## src/rtl/multicycle_ctrl.sv

```systemverilog
// Multi-cycle RV32I sequencer that steps each instruction through FETCH/DECODE/EXEC/MEM/WB.
// It owns the shared memory req/ack handshake, the wait-state timeout and the retired-instruction counter.
module multicycle_ctrl #(
    parameter int MEM_TIMEOUT = 16,
    parameter int CNT_W       = 32
) (
    input  logic             i_clk,
    input  logic             i_rst_n,
    input  logic [6:0]       i_opcode,
    input  logic             i_br_taken,
    input  logic             i_mem_ack,
    output logic             o_mem_req,
    output logic             o_mem_we,
    output logic             o_addr_sel,
    output logic             o_ir_wren,
    output logic             o_pc_wren,
    output logic             o_pc_sel,
    output logic             o_rd_wren,
    output logic [1:0]       o_wb_sel,
    output logic             o_op_a_sel,
    output logic             o_op_b_sel,
    output logic [1:0]       o_alu_op,
    output logic [2:0]       o_state,
    output logic             o_illegal,
    output logic             o_bus_err,
    output logic [CNT_W-1:0] o_instret
);
    // state  | meaning
    // FETCH  | read instruction at PC, latch IR on ack
    // DECODE | regfile read, opcode legality check
    // EXEC   | ALU operation; branches resolve and retire here
    // MEM    | load/store data access
    // WB     | regfile write and PC update
    // TRAP   | halted after illegal opcode or bus timeout, until reset
    typedef enum logic [2:0] {
        S_FETCH  = 3'd0,
        S_DECODE = 3'd1,
        S_EXEC   = 3'd2,
        S_MEM    = 3'd3,
        S_WB     = 3'd4,
        S_TRAP   = 3'd7
    } state_t;

    localparam int WAIT_W = (MEM_TIMEOUT > 2) ? $clog2(MEM_TIMEOUT) : 1;

    state_t            state, state_nxt;
    logic [WAIT_W-1:0] wait_cnt;
    logic              ack_q;
    logic              timeout;
    logic              is_load, is_store, is_r, is_opimm, is_branch;
    logic              is_jal, is_jalr, is_lui, is_auipc, is_legal;
    logic              sel_a, sel_b;
    logic [1:0]        sel_alu;

    // An ack seen while reset is low must not produce strobes.
    assign ack_q   = i_mem_ack & i_rst_n;
    assign timeout = (MEM_TIMEOUT > 0) && o_mem_req && !ack_q &&
                     (wait_cnt == WAIT_W'(MEM_TIMEOUT - 1));
    assign o_state = state;

    always_comb begin
        is_load   = (i_opcode == 7'b0000011);
        is_store  = (i_opcode == 7'b0100011);
        is_r      = (i_opcode == 7'b0110011);
        is_opimm  = (i_opcode == 7'b0010011);
        is_branch = (i_opcode == 7'b1100011);
        is_jal    = (i_opcode == 7'b1101111);
        is_jalr   = (i_opcode == 7'b1100111);
        is_lui    = (i_opcode == 7'b0110111);
        is_auipc  = (i_opcode == 7'b0010111);
        is_legal  = is_load | is_store | is_r | is_opimm | is_branch |
                    is_jal | is_jalr | is_lui | is_auipc;
        sel_a     = is_branch | is_jal | is_auipc;
        sel_b     = !is_r;
        sel_alu   = (is_load | is_store) ? 2'b01 :
                    (is_r | is_opimm)    ? 2'b10 : 2'b00;
    end

    always_ff @(posedge i_clk) begin
        if (!i_rst_n) state <= S_FETCH;
        else          state <= state_nxt;
    end

    always_comb begin
        state_nxt = state;
        case (state)
            S_FETCH:  if (ack_q) state_nxt = S_DECODE;
                      else if (timeout) state_nxt = S_TRAP;
            S_DECODE: state_nxt = is_legal ? S_EXEC : S_TRAP;
            S_EXEC:   if (is_branch) state_nxt = S_FETCH;
                      else if (is_load | is_store) state_nxt = S_MEM;
                      else state_nxt = S_WB;
            S_MEM:    if (ack_q) state_nxt = is_store ? S_FETCH : S_WB;
                      else if (timeout) state_nxt = S_TRAP;
            S_WB:     state_nxt = S_FETCH;
            S_TRAP:   state_nxt = S_TRAP;
            default:  state_nxt = S_TRAP;
        endcase
    end

    always_comb begin
        o_mem_req  = 1'b0;
        o_mem_we   = 1'b0;
        o_addr_sel = 1'b0;
        o_ir_wren  = 1'b0;
        o_pc_wren  = 1'b0;
        o_pc_sel   = 1'b0;
        o_rd_wren  = 1'b0;
        o_wb_sel   = 2'b00;
        o_op_a_sel = 1'b0;
        o_op_b_sel = 1'b0;
        o_alu_op   = 2'b00;
        if (state == S_EXEC || state == S_MEM || state == S_WB) begin
            o_op_a_sel = sel_a;
            o_op_b_sel = sel_b;
            o_alu_op   = sel_alu;
        end
        case (state)
            S_FETCH: begin
                o_mem_req = 1'b1;
                o_ir_wren = ack_q;
            end
            S_EXEC: begin
                o_pc_wren = is_branch;
                o_pc_sel  = is_branch & i_br_taken;
            end
            S_MEM: begin
                o_mem_req  = 1'b1;
                o_addr_sel = 1'b1;
                o_mem_we   = is_store;
                o_pc_wren  = ack_q & is_store;
            end
            S_WB: begin
                o_rd_wren = 1'b1;
                o_pc_wren = 1'b1;
                o_pc_sel  = is_jal | is_jalr;
                o_wb_sel  = is_load ? 2'b10 : (is_jal | is_jalr) ? 2'b00 : 2'b01;
            end
            default: ;
        endcase
    end

    always_ff @(posedge i_clk) begin
        if (!i_rst_n) begin
            wait_cnt  <= '0;
            o_illegal <= 1'b0;
            o_bus_err <= 1'b0;
            o_instret <= '0;
        end else begin
            if (ack_q || !o_mem_req || timeout) wait_cnt <= '0;
            else                                wait_cnt <= wait_cnt + 1'b1;
            if (state == S_DECODE && !is_legal) o_illegal <= 1'b1;
            if (timeout)                        o_bus_err <= 1'b1;
            if (o_pc_wren)                      o_instret <= o_instret + 1'b1;
        end
    end
endmodule
```

## config.mk

```make
export PLATFORM = ihp-sg13g2
export DESIGN_NAME = multicycle_ctrl
export DESIGN_NICKNAME = d
export VERILOG_FILES = /design/src/rtl/multicycle_ctrl.sv
export SDC_FILE = /design/constraint.sdc
export NUM_CORES = 1
export LEC_CHECK = 0
export ABC_AREA = 1
export BUFFER_PORTS_ARGS = -buffer_cell sg13g2_buf_2
export CORE_MARGIN = 22
export CORE_UTILIZATION = 53
export DETAILED_ROUTE_END_ITERATION = 7
export PLACE_DENSITY_LB_ADDON = 0.08
export SLEW_MARGIN = 20
export SYNTH_ARGS = -nofsm -noshare
export SYNTH_HDL_FRONTEND = slang
export SYNTH_SLANG_ARGS = --single-unit
```

## constraint.sdc

```tcl
create_clock -name i_clk -period 1.9 [get_ports i_clk]
set_input_delay 0.38 -clock i_clk [delete_from_list [all_inputs] [get_ports i_clk]]
set_output_delay 0.38 -clock i_clk [all_outputs]
set_load 0.01 [all_outputs]
```

# Yosys cells after proc, flatten, opt, wreduce, memory -nomap -nowiden
# Index checks and enable logic that the tools add are counted.
# classes
n_reduce_logical,14
muxes,23
n_bitwise,16
n_eq_ne,14
n_addsub,2
# op_table
operator,count
adder 32 x 1 -> 32 bit (second input constant),1
equality test 7 x 6 -> 1 bit (second input constant),3
equality test 7 bit (second input constant),3
two-way mux 3 bit,7
one-hot mux 3 bit (5 select lines),1
equality test 7 x 5 -> 1 bit (second input constant),2
bitwise OR 1 bit,12
two-way mux 2 bit,5
two-way mux 1 bit,8
equality test 7 x 2 -> 1 bit (second input constant),1
equality test 3 x 2 -> 1 bit (second input constant),2
adder 4 x 1 -> 4 bit (second input constant),1
equality test 4 bit (second input constant),1
logical NOT 1 bit,4
logical OR 1 bit,4
OR reduction 2 bit,2
bitwise AND 1 bit,3
equality test 3 x 1 -> 1 bit (second input constant),1
equality test 3 bit (second input constant),1
logical AND 1 bit,3
logical NOT 3 bit,1
one-hot mux 1 bit (3 select lines),1
one-hot mux 1 bit (2 select lines),1
inverter 1 bit,1
# word_totals
ff_bits,41
output_inout_bits,50
input_bits,11

# Longest topological paths before layout
# Gate-level depths: netlist (run 1).
# logic_depth
word_depth,11
mapped_depth,14
ltp_nobuf,14

# Worst setup path after synthesis (run 1)
# Ideal clock, no wire load.
# synth_path
path_type,input to register
from,input port i_opcode[0]
to,register o_instret[20]
path_slack_ns,0.296
arrival_time_ns,1.475
required_time_ns,1.770
setup_time_ns,0.130
path_buffers,0
cell_stages,14
path_cell_list,nand2_2 inv_2 nand3_1 nor2b_2 nand3_1 nand2_2 nand4_1 inv_1 nand2_2 nor2b_2 nand2_2 inv_1 nor2_1 nor3_1
# synth_between
elab_chain_len,3
word_cells_on_any_way,4
cone_classes,eq/ne (2); mux (1); bitwise (1)
# synth_rtl
item,line_no,source
"start, declared",9,"input logic [6:0] i_opcode,"
equality test 7 x 6 -> 1 bit,63,is_store = (i_opcode == 7'b0100011);
bitwise AND 1 bit,131,o_pc_wren = ack_q & is_store;
one-hot mux 1 bit (3 select lines) (*),118,case (state)
net o_pc_wren,16,"output logic o_pc_wren,"
"end signal, assigned",154,if (o_pc_wren) o_instret <= o_instret + 1'b1;
"end, declared",26,output logic [CNT_W-1:0] o_instret
# Mark *: on every way through the listed nets, which the timed path passes. The rest lies on a longest branch.
# A chain may end at the register's enable or synchronous reset.

# Worst setup path after layout (run 1)
# layout_path
from,register state[1] (netlist: o_state[1])
to,register o_instret[12]
# layout_between
elab_chain_len,2
word_cells_on_any_way,4
cone_classes,eq/ne (3); mux (1)
# layout_rtl
item,line_no,source
"start, declared",46,"state_t state, state_nxt;"
"start signal, assigned",81,else state <= state_nxt;
equality test 3 bit / equality test 3 x 2 -> 1 bit (equally long branches),118,
one-hot mux 1 bit (3 select lines) (*),118,
# Every way passes the cells marked *; elsewhere a longest branch is shown, timed or not.

==> results.md, run 1 <==
- The largest area contributor in the netlist is dfrbpq_1.
- After detailed routing, the total wire length is between 7 and 8 mm.
- The length in cells of the worst reg-to-reg path is 12.
- Power spread over the standard cell area amounts to 361 nW/um^2.
- The flow ran to the end, and the final reports show no timing, DRC or antenna violations.
- After the first detailed-routing iteration, the DRC count stood at 72.
- The placed instances occupy a cell area of 4710 um^2.
- In this run the deepest clock path goes through 2 buffers.
- After clock tree synthesis, the clock-pin slew on the worst setup and hold paths is 0.04 ns.
- The portion of the clock cycle consumed by the worst path in the final layout is 85.8%.
- The post-cts hold buffer count is 0.
- The critical path in this run is classified as register to register.
- Global routing used under 10% of the available tracks across all layers.
- Dividing the detail-routed via count by the number of cells gives 5.01.
- Counting the buffers created by CTS gives 9.
- The die covers ~17000 um^2.
- The number of antenna violations at the first check in global routing came to 0.
- Across all register-to-register paths, the minimum setup slack is 0.27 ns.
- After detailed routing, the number of remaining DRC violations is 0.
- The analysis attributes to cell leakage a power of around 160 nW.
- The netlist uses 22 different library cells.
- The number of top-level design ports is 61.
- The timing endpoint of the critical path is o_instret[12].
- Once the clock tree was built, the resizer swapped 0 gates to a different size.
- Detailed placement ended at an HPWL of roughly 6 mm.
- For this run, the leading register cell type out of synthesis is dfrbpq_1.
- Entering global routing, the biggest net connects 9 pins.
- At the end of the flow, the number of nets in the layout was 395.
- Synthesis produced 269 cells.
- The commonest cells after synthesis are nor2_1, nor3_1, inv_1.
- For the final database, setup skew stands at 0.00390 ns.
- Buffers added to address setup during post-CTS repair amount to 0.
- The number of maximum-capacitance constraint violations is 0.
- The via count of the first global-routing pass came to between 1.5k and 2k.
- The clock latency on the worst-skew pair is 0.22 ns.
- Traced cell by cell, the critical path runs through inv_1 > nor3_1 > nand3_1 > nand2_2 > inv_2 > nor3_2 > nand2_1 > nor2b_2 > nand2_1 > nor2b_1 > nor2_1 > nor3_1.
- The worst hold path belongs to the class register to register.
- The count of nets left with antenna violations once routing finished came out at 0.
- The number of pins with negative max-slew slack in the final report is 0.
- In this run the tool buffered the top-level ports with 60 buffer cells.
- The delay of the slowest cell on the worst path is 0.24 ns.
- The netlist area before placement is between 3000 and 4000 um^2.
- At the end of routability-driven placement, the weighted congestion stood at 0.492.
- The max-fanout violation count is 0.
- Subtracting the final worst setup slack from the clock period gives 1.63 ns.
- The clock net in this run drives a total of 41 sinks.
- The final route contains 1950 vias.
- From synthesis to final layout, the design area changed by 26.8%.
- The critical path's slowest cell is dfrbpq_1.
- The fraction of synthesized cell area taken by the top area cell type is 52.2%.
- Summing the sequential cell areas from Yosys gives 52.2% of the chip area.
- The number of inserted diodes is 0.
- After synthesis, the mean cell area works out to between 10 and 15 um^2.
- Measured along the x axis, the die boundary spans ~130 um.
- The floorplan has 22 rows.
- The worst setup path startpoint is o_state[1].
- The startpoint identified for the worst register-to-register timing path is o_state[1].
- The worst ir drop on vdd is 2.59 mV.
- The data arrival time of the worst path is approximately 1.7 ns.
- The tap cell instance count is 0.
- Setup violations remaining at the end of the flow were counted as 0.
- Data on the critical path is required at its endpoint by approximately 2.0 ns.
- STA classifies the critical path startpoint as a register.
- Setup repair after global routing left no endpoint under its margin.
- The final instance area is slightly below 5000 um^2.
- The core area is 7070 um^2.
- Measured against its own limit, the worst slew margin works out to about nine tenths.
- After detailed routing, the average wire length per cell comes to 19.1 um.
- TritonCTS built the clock tree.
- Static timing analysis puts the maximum clock frequency at 0.613 GHz.
- Once the floorplan was initialized, standard cells occupied 54.5% of the core.
- The endpoint class of the critical path is a register.
- The global-route wire length before repair is 11.5 mm.
- After synthesis, the cell types taking the most area are dfrbpq_1, nor3_1, nor2_1.
- The biggest fanout along the worst timing path is 8.
- In this run the critical register-to-register path is captured at o_instret[12].
- The final count of hold timing violations is 0.
- For the pin with the worst max-slew slack, the measured transition is 0.247 ns.
- Of the cells placed in the final design, the portion with a size suffix greater than 1 is 21.3%.
- In this run the clock root is driven by a buf_4.
- The count of yosys warnings during synthesis is 1.
- The global-route congestion overflow total is 0.
- Before antenna repair, the detailed router went through 4 iterations.
- The maximum level of the CTS H-tree is 3.
- The worst hold margin is 0.274 ns.
- The total negative slack is 0 ns.
- The die outline height is 129 um.
- The number of storage elements in the synthesis netlist is 41.
- The most frequent cell after synthesis is nor2_1.
==> metal layers <==
metal | GRT usage, % | routed length [um] | vias up
Metal5 | 0 | 0 | -
Metal4 | 0 | 145 | 0
Metal3 | 9.83 | 3300 | 33
Metal2 | 16.3 | 3990 | 825
Metal1 | - | - | 1092
==> critical path: cells and delay by family (launching register included) <==
family / cells / cell delay, ns
AND/OR/NAND/NOR: 10 / 1.10
buffers and inverters: 2 / 0.17
flip-flops: 1 / 0.24
==> kinds of logic after synthesis <==
family          Yosys count  share of synthesized area, %
compound gates           20                          4.71
buf+inv                  48                          7.12
flops                    41                          52.2
other cells               1                         0.189
simple gates            159                          35.8
==> sequential cells by signal, indices dropped and copies added (netlist names) <==
| register | count |
|---|---|
| o_state | 3 |
| wait_cnt | 4 |
| o_bus_err | 1 |
| o_instret | 32 |
| o_illegal | 1 |
==> stage by stage <==
step | power (mW) | util [%] | setup slack (ns) | std cells
2_1_floorplan | 1.32 | - | 0.296 | 309
3_3_place_gp | 1.39 | 66.7 | 0.151 | 373
3_5_place_dp | 1.39 | 66.7 | 0.0977 | 373
4_1_cts | 1.78 | 69.1 | 0.262 | 389
5_1_grt | 1.83 | 69.1 | 0.0498 | 389
6_report | 1.76 | 69.1 | 0.270 | 389
==> cell usage in the layout, fill, tap and decap left out, types with 6 or more instances in the layout <==
| master | Yosys | routed |
|---|---|---|
| buf_1 | 3 | 8 |
| nand4_1 | 9 | 9 |
| o21ai_1 | 6 | 6 |
| nand2_1 | 22 | 22 |
| nor3_1 | 44 | 44 |
| buf_2 | 1 | 60 |
| tiehi | 1 | 41 |
| inv_1 | 42 | 49 |
| nor2b_1 | 14 | 14 |
| nand3_1 | 6 | 6 |
| a21oi_1 | 14 | 14 |
| dfrbpq_1 | 41 | 41 |
| buf_4 | 0 | 9 |
| nor2_1 | 47 | 47 |
==> report_power, final <==
| part | switching [mW] | internal [mW] | total (mW) |
|---|---|---|---|
| Sequential | 0.0140 | 1.20 | 1.21 |
| Clock | 0.201 | 0.185 | 0.386 |
| Combinational | 0.103 | 0.0607 | 0.163 |
==> worst min path at each step <==
stage                      from           to  depth (start not counted)
finish              wait_cnt[0]  wait_cnt[0]                          1
global route        wait_cnt[0]  wait_cnt[0]                          1
CTS                 wait_cnt[0]  wait_cnt[0]                          1
detailed placement  wait_cnt[0]  wait_cnt[0]                          1
global placement    wait_cnt[0]  wait_cnt[0]                          1
floorplan           wait_cnt[0]  wait_cnt[0]                          1
==> cell type report <==
cell class,count,area [um^2]
Inverter,44,243
Fill cell,365,2190
Timing Repair Buffer,68,602
Multi-Input combinational cell,179,1560
Sequential cell,41,2010
Clock inverter,7,38.1
Tie cell,41,298
Clock buffer,9,131
No activity file was read; power rests on OpenSTA's default activity.
==> inputs of run 2 (changes only) <==
==> constraint.sdc (replaced) <==
create_clock -name i_clk -period 1.9 [get_ports i_clk]
set_input_delay 0.19 -clock i_clk [delete_from_list [all_inputs] [get_ports i_clk]]
set_output_delay 0.19 -clock i_clk [all_outputs]
set_load 0.01 [all_outputs]
==> run 2 against run 1 <==
  * Clock skew grew 0.00059 ns
  * Maximum frequency rose by 1.3%
  * Routed wire length shrank 3.6%
  * Clock power fell by 2%
  * Clock-buffer cell count unchanged
  * Critical path type unchanged
  * Largest cell class unchanged
==> results.md, run 2 (synthesized netlist as in run 1, its figures left out) <==
- The flow ran to the end, and the final reports show no timing, DRC or antenna violations.
- After routing, the total negative slack on setup checks comes to 0 ns.
- The relative max-transition margin is 90.0%.
- The first global-routing pass estimated ~11 mm of wire.
- TritonCTS built the clock tree.
- During tapcell insertion the tool placed 0 well taps.
- The row count is 22.
- For this run the aggregate overflow at the end of global routing stands at 0.
- After detailed routing, the wire length on Metal2 is between 3 and 4 mm.
- In this run the most critical hold path is launched from i_rst_n.
- Gates resized during post-CTS repair numbered 0.
- The area growth from synthesis to layout is 26.6%.
- The final critical delay including setup and external delays is 1.61 ns.
- The portion of the clock cycle consumed by the worst path in the final layout is roughly 85%.
- The internal reg-to-reg setup slack is 0.29 ns.
- The number of nets with antenna violations after detailed routing is 0.
- The mean number of vias per cell is 5.01.
- The final count of hold timing violations came to 0.
- The global placement routability congestion is 0.501.
- The delay of the slowest cell on the worst path is 0.23 ns.
- The violation count after the first detailed-routing iteration is 84.
- Counting instances, the worst hold path has a depth of 3.
- The cell sitting at the root of the clock tree is a buf_4.
- The number of filler cells placed in the layout is 360.
- After detailed routing, the Metal4 layer carries 55 um of wire.
- Pin placement for this block handled 61 I/O pins.
- Internal power comes to 1.44 mW.
- The final net count is 394.
- The startpoint identified for the worst register-to-register timing path is o_state[1].
- Once the floorplan was initialized, standard cells occupied about 54% of the core.
- Of the total power, registers draw 69.1%.
- After detailed placement, the design holds a cell count of 372.
- Traced cell by cell, the critical path runs through inv_1 > nor3_1 > nand3_1 > nand2_2 > nand4_1 > nor2_2 > inv_1 > nor2_2 > and2_1 > o21ai_1 > nor2b_1.
- The register with the most flip-flops in the final layout is o_instret.
- The data required time of the worst path is 2.00 ns.
- The biggest fanout along the worst timing path is 6.
- The critical path's slowest cell is dfrbpq_1.
- The register with the most flip-flops in the layout has 32 of them.
- Setup violations remaining at the end of the flow were counted as 0.
- The core area is 7070 um^2.
- The number of pins with negative max-slew slack in the final report was 0.
- The DRC violations left is 0.
- In the final layout, the share of cells above drive strength 1 is 21.4%.
- The max-fanout violation count is 0.
- After clock tree synthesis, the setup repair step added 0 buffers.
- The overall global routing resource usage is a little over 6%.
- The die boundary width is 129 um.
- Combinational cells account for about a tenth of the total power.
- For the worst-skew pair, the clock arrives at the later sink with an insertion delay of 0.22 ns.
- The kind of cell with the highest combined delay along the critical path is simple AND/OR/NAND/NOR gates.
- The leakage power is 157 nW.
- Clock tree synthesis inserted a total of 9 buffers.
- The pre-antenna-repair detailed-routing pass consisted of 4 iterations.
- Counting cells, the worst reg-to-reg path comes to 11.
- The sequential cells in the finished layout cover a total of 2010 um^2.
- The die outline height is between 100 and 150 um.
- The largest net degree at the start of global routing is 9.
- Together, buffers and inverters on the worst path number 2.
- The TritonCTS sink count is approximately 40.
- The worst setup path is launched from a register.
- The part of the power in the clock network is 21.6%.
- The total power of the final layout is 1.75 mW.
- The worst ir drop on vdd is 5.48 mV.
- The end-of-flow core utilization is between 60% and 70%.
- The switching power total is between 300 and 400 uW.
- The detailed placer's ending HPWL is 6.08 mm.
- The worst setup path is of the register to register kind.
- The worst hold endpoint is o_instret[19].
- The clock passes through at most 2 buffers.
- The final route contains 1943 vias.
- STA classifies the critical path endpoint as a register.
- The worst hold margin is 0.259 ns.
- The most common cell after layout, fill and taps aside is buf_2.
- After the flow finishes, the layout carries non-filler instances totaling a little under 400.
- The number of antenna violations at the first check in global routing is 0.
- The path class of the tightest hold or removal check is primary input to register.
- The transition at the pin with the smallest max-transition slack is ~0.25 ns.
- The H-tree was split into 3 levels.
- The via count of the first global-routing pass is 1929.
- The maximum clock skew at final layout is 0.00449 ns.
- The worst register-to-register path ends at o_instret[23].
- The switching share of power is 17.7%.
- Across the run, the number of max-cap violations was 0.
- Dividing the detail-routed wire length by the instance count gives 18.5 um.
- The maximum operating frequency is 0.621 GHz.
- The top cell types in the final layout, fill and taps aside, are buf_2, inv_1, nor2_1, nor3_1.
- STA puts the critical path data arrival time at 1.71 ns.
- The routed design has between 7 and 8 mm of wire.
- The die area is ~17000 um^2.
- Setup repair after global routing left no endpoint under its margin.
- After detailed routing, the Metal3 layer carries roughly 3.3 mm of wire.
- The clock edge transition at the registers on the reported setup and hold paths is 0.04 ns.
- The area taken by multi-input logic gates is between 1500 and 2000 um^2.
- The count of buffers added on input and output ports is 60.
- The number of hold buffers added after CTS was 0.
- For this design the ratio of total power to cell area is 360 nW/um^2.
- The number of inserted diodes is 0.
[run 2: worst max-delay path by stage]
stage / cells past startpoint / to / from
finish: 11 / o_instret[23] / o_state[1]
global route: 11 / o_instret[23] / o_state[1]
CTS: 11 / o_instret[23] / o_state[1]
detailed placement: 11 / o_instret[23] / o_state[1]
global placement: 12 / o_instret[23] / i_opcode[5]
floorplan: 12 / o_instret[20] / o_state[1]
[run 2: power groups by stage]
stage | clock (mW) | sequential, mW | combinational (mW)
2_1_floorplan | 0 | 1.23 | 0.0936
3_3_place_gp | 0 | 1.23 | 0.162
3_5_place_dp | 0 | 1.23 | 0.164
4_1_cts | 0.393 | 1.21 | 0.165
5_1_grt | 0.425 | 1.21 | 0.187
6_report | 0.378 | 1.21 | 0.164
[run 2: worst reg2reg max path, stage by stage, from the launching register on]
cell and delay, ns:
dfrbpq_1 0.23, inv_1 0.08, nor3_1 0.23, nand3_1 0.15, nand2_2 0.09, nand4_1 0.21
nor2_2 0.14, inv_1 0.06, nor2_2 0.08, and2_1 0.11, o21ai_1 0.06, nor2b_1 0.05
[run 2: layout make-up]
class | instances | share of cell area (%)
Clock inverter | 7 | 0.782
Inverter | 44 | 4.99
Tie cell | 41 | 6.11
Multi-Input combinational cell | 179 | 32.0
Timing Repair Buffer | 67 | 12.2
Clock buffer | 9 | 2.68
Sequential cell | 41 | 41.2
[run 2: layer usage]
layer | vias up | global-route usage [%] | share of wire [%]
Metal1 | 1091 | - | -
Metal2 | 836 | 15.4 | 53
Metal3 | 16 | 9.96 | 46
Metal4 | 0 | 0 | 0.77
Metal5 | - | 0 | 0
[run 2: stage by stage]
step	area (um^2)	setup slack, ns
detailed placement	4700	0.310
finish	4870	0.290
CTS	4870	0.293
global placement	4700	0.347
floorplan	4140	0.407
global route	4870	0.0877
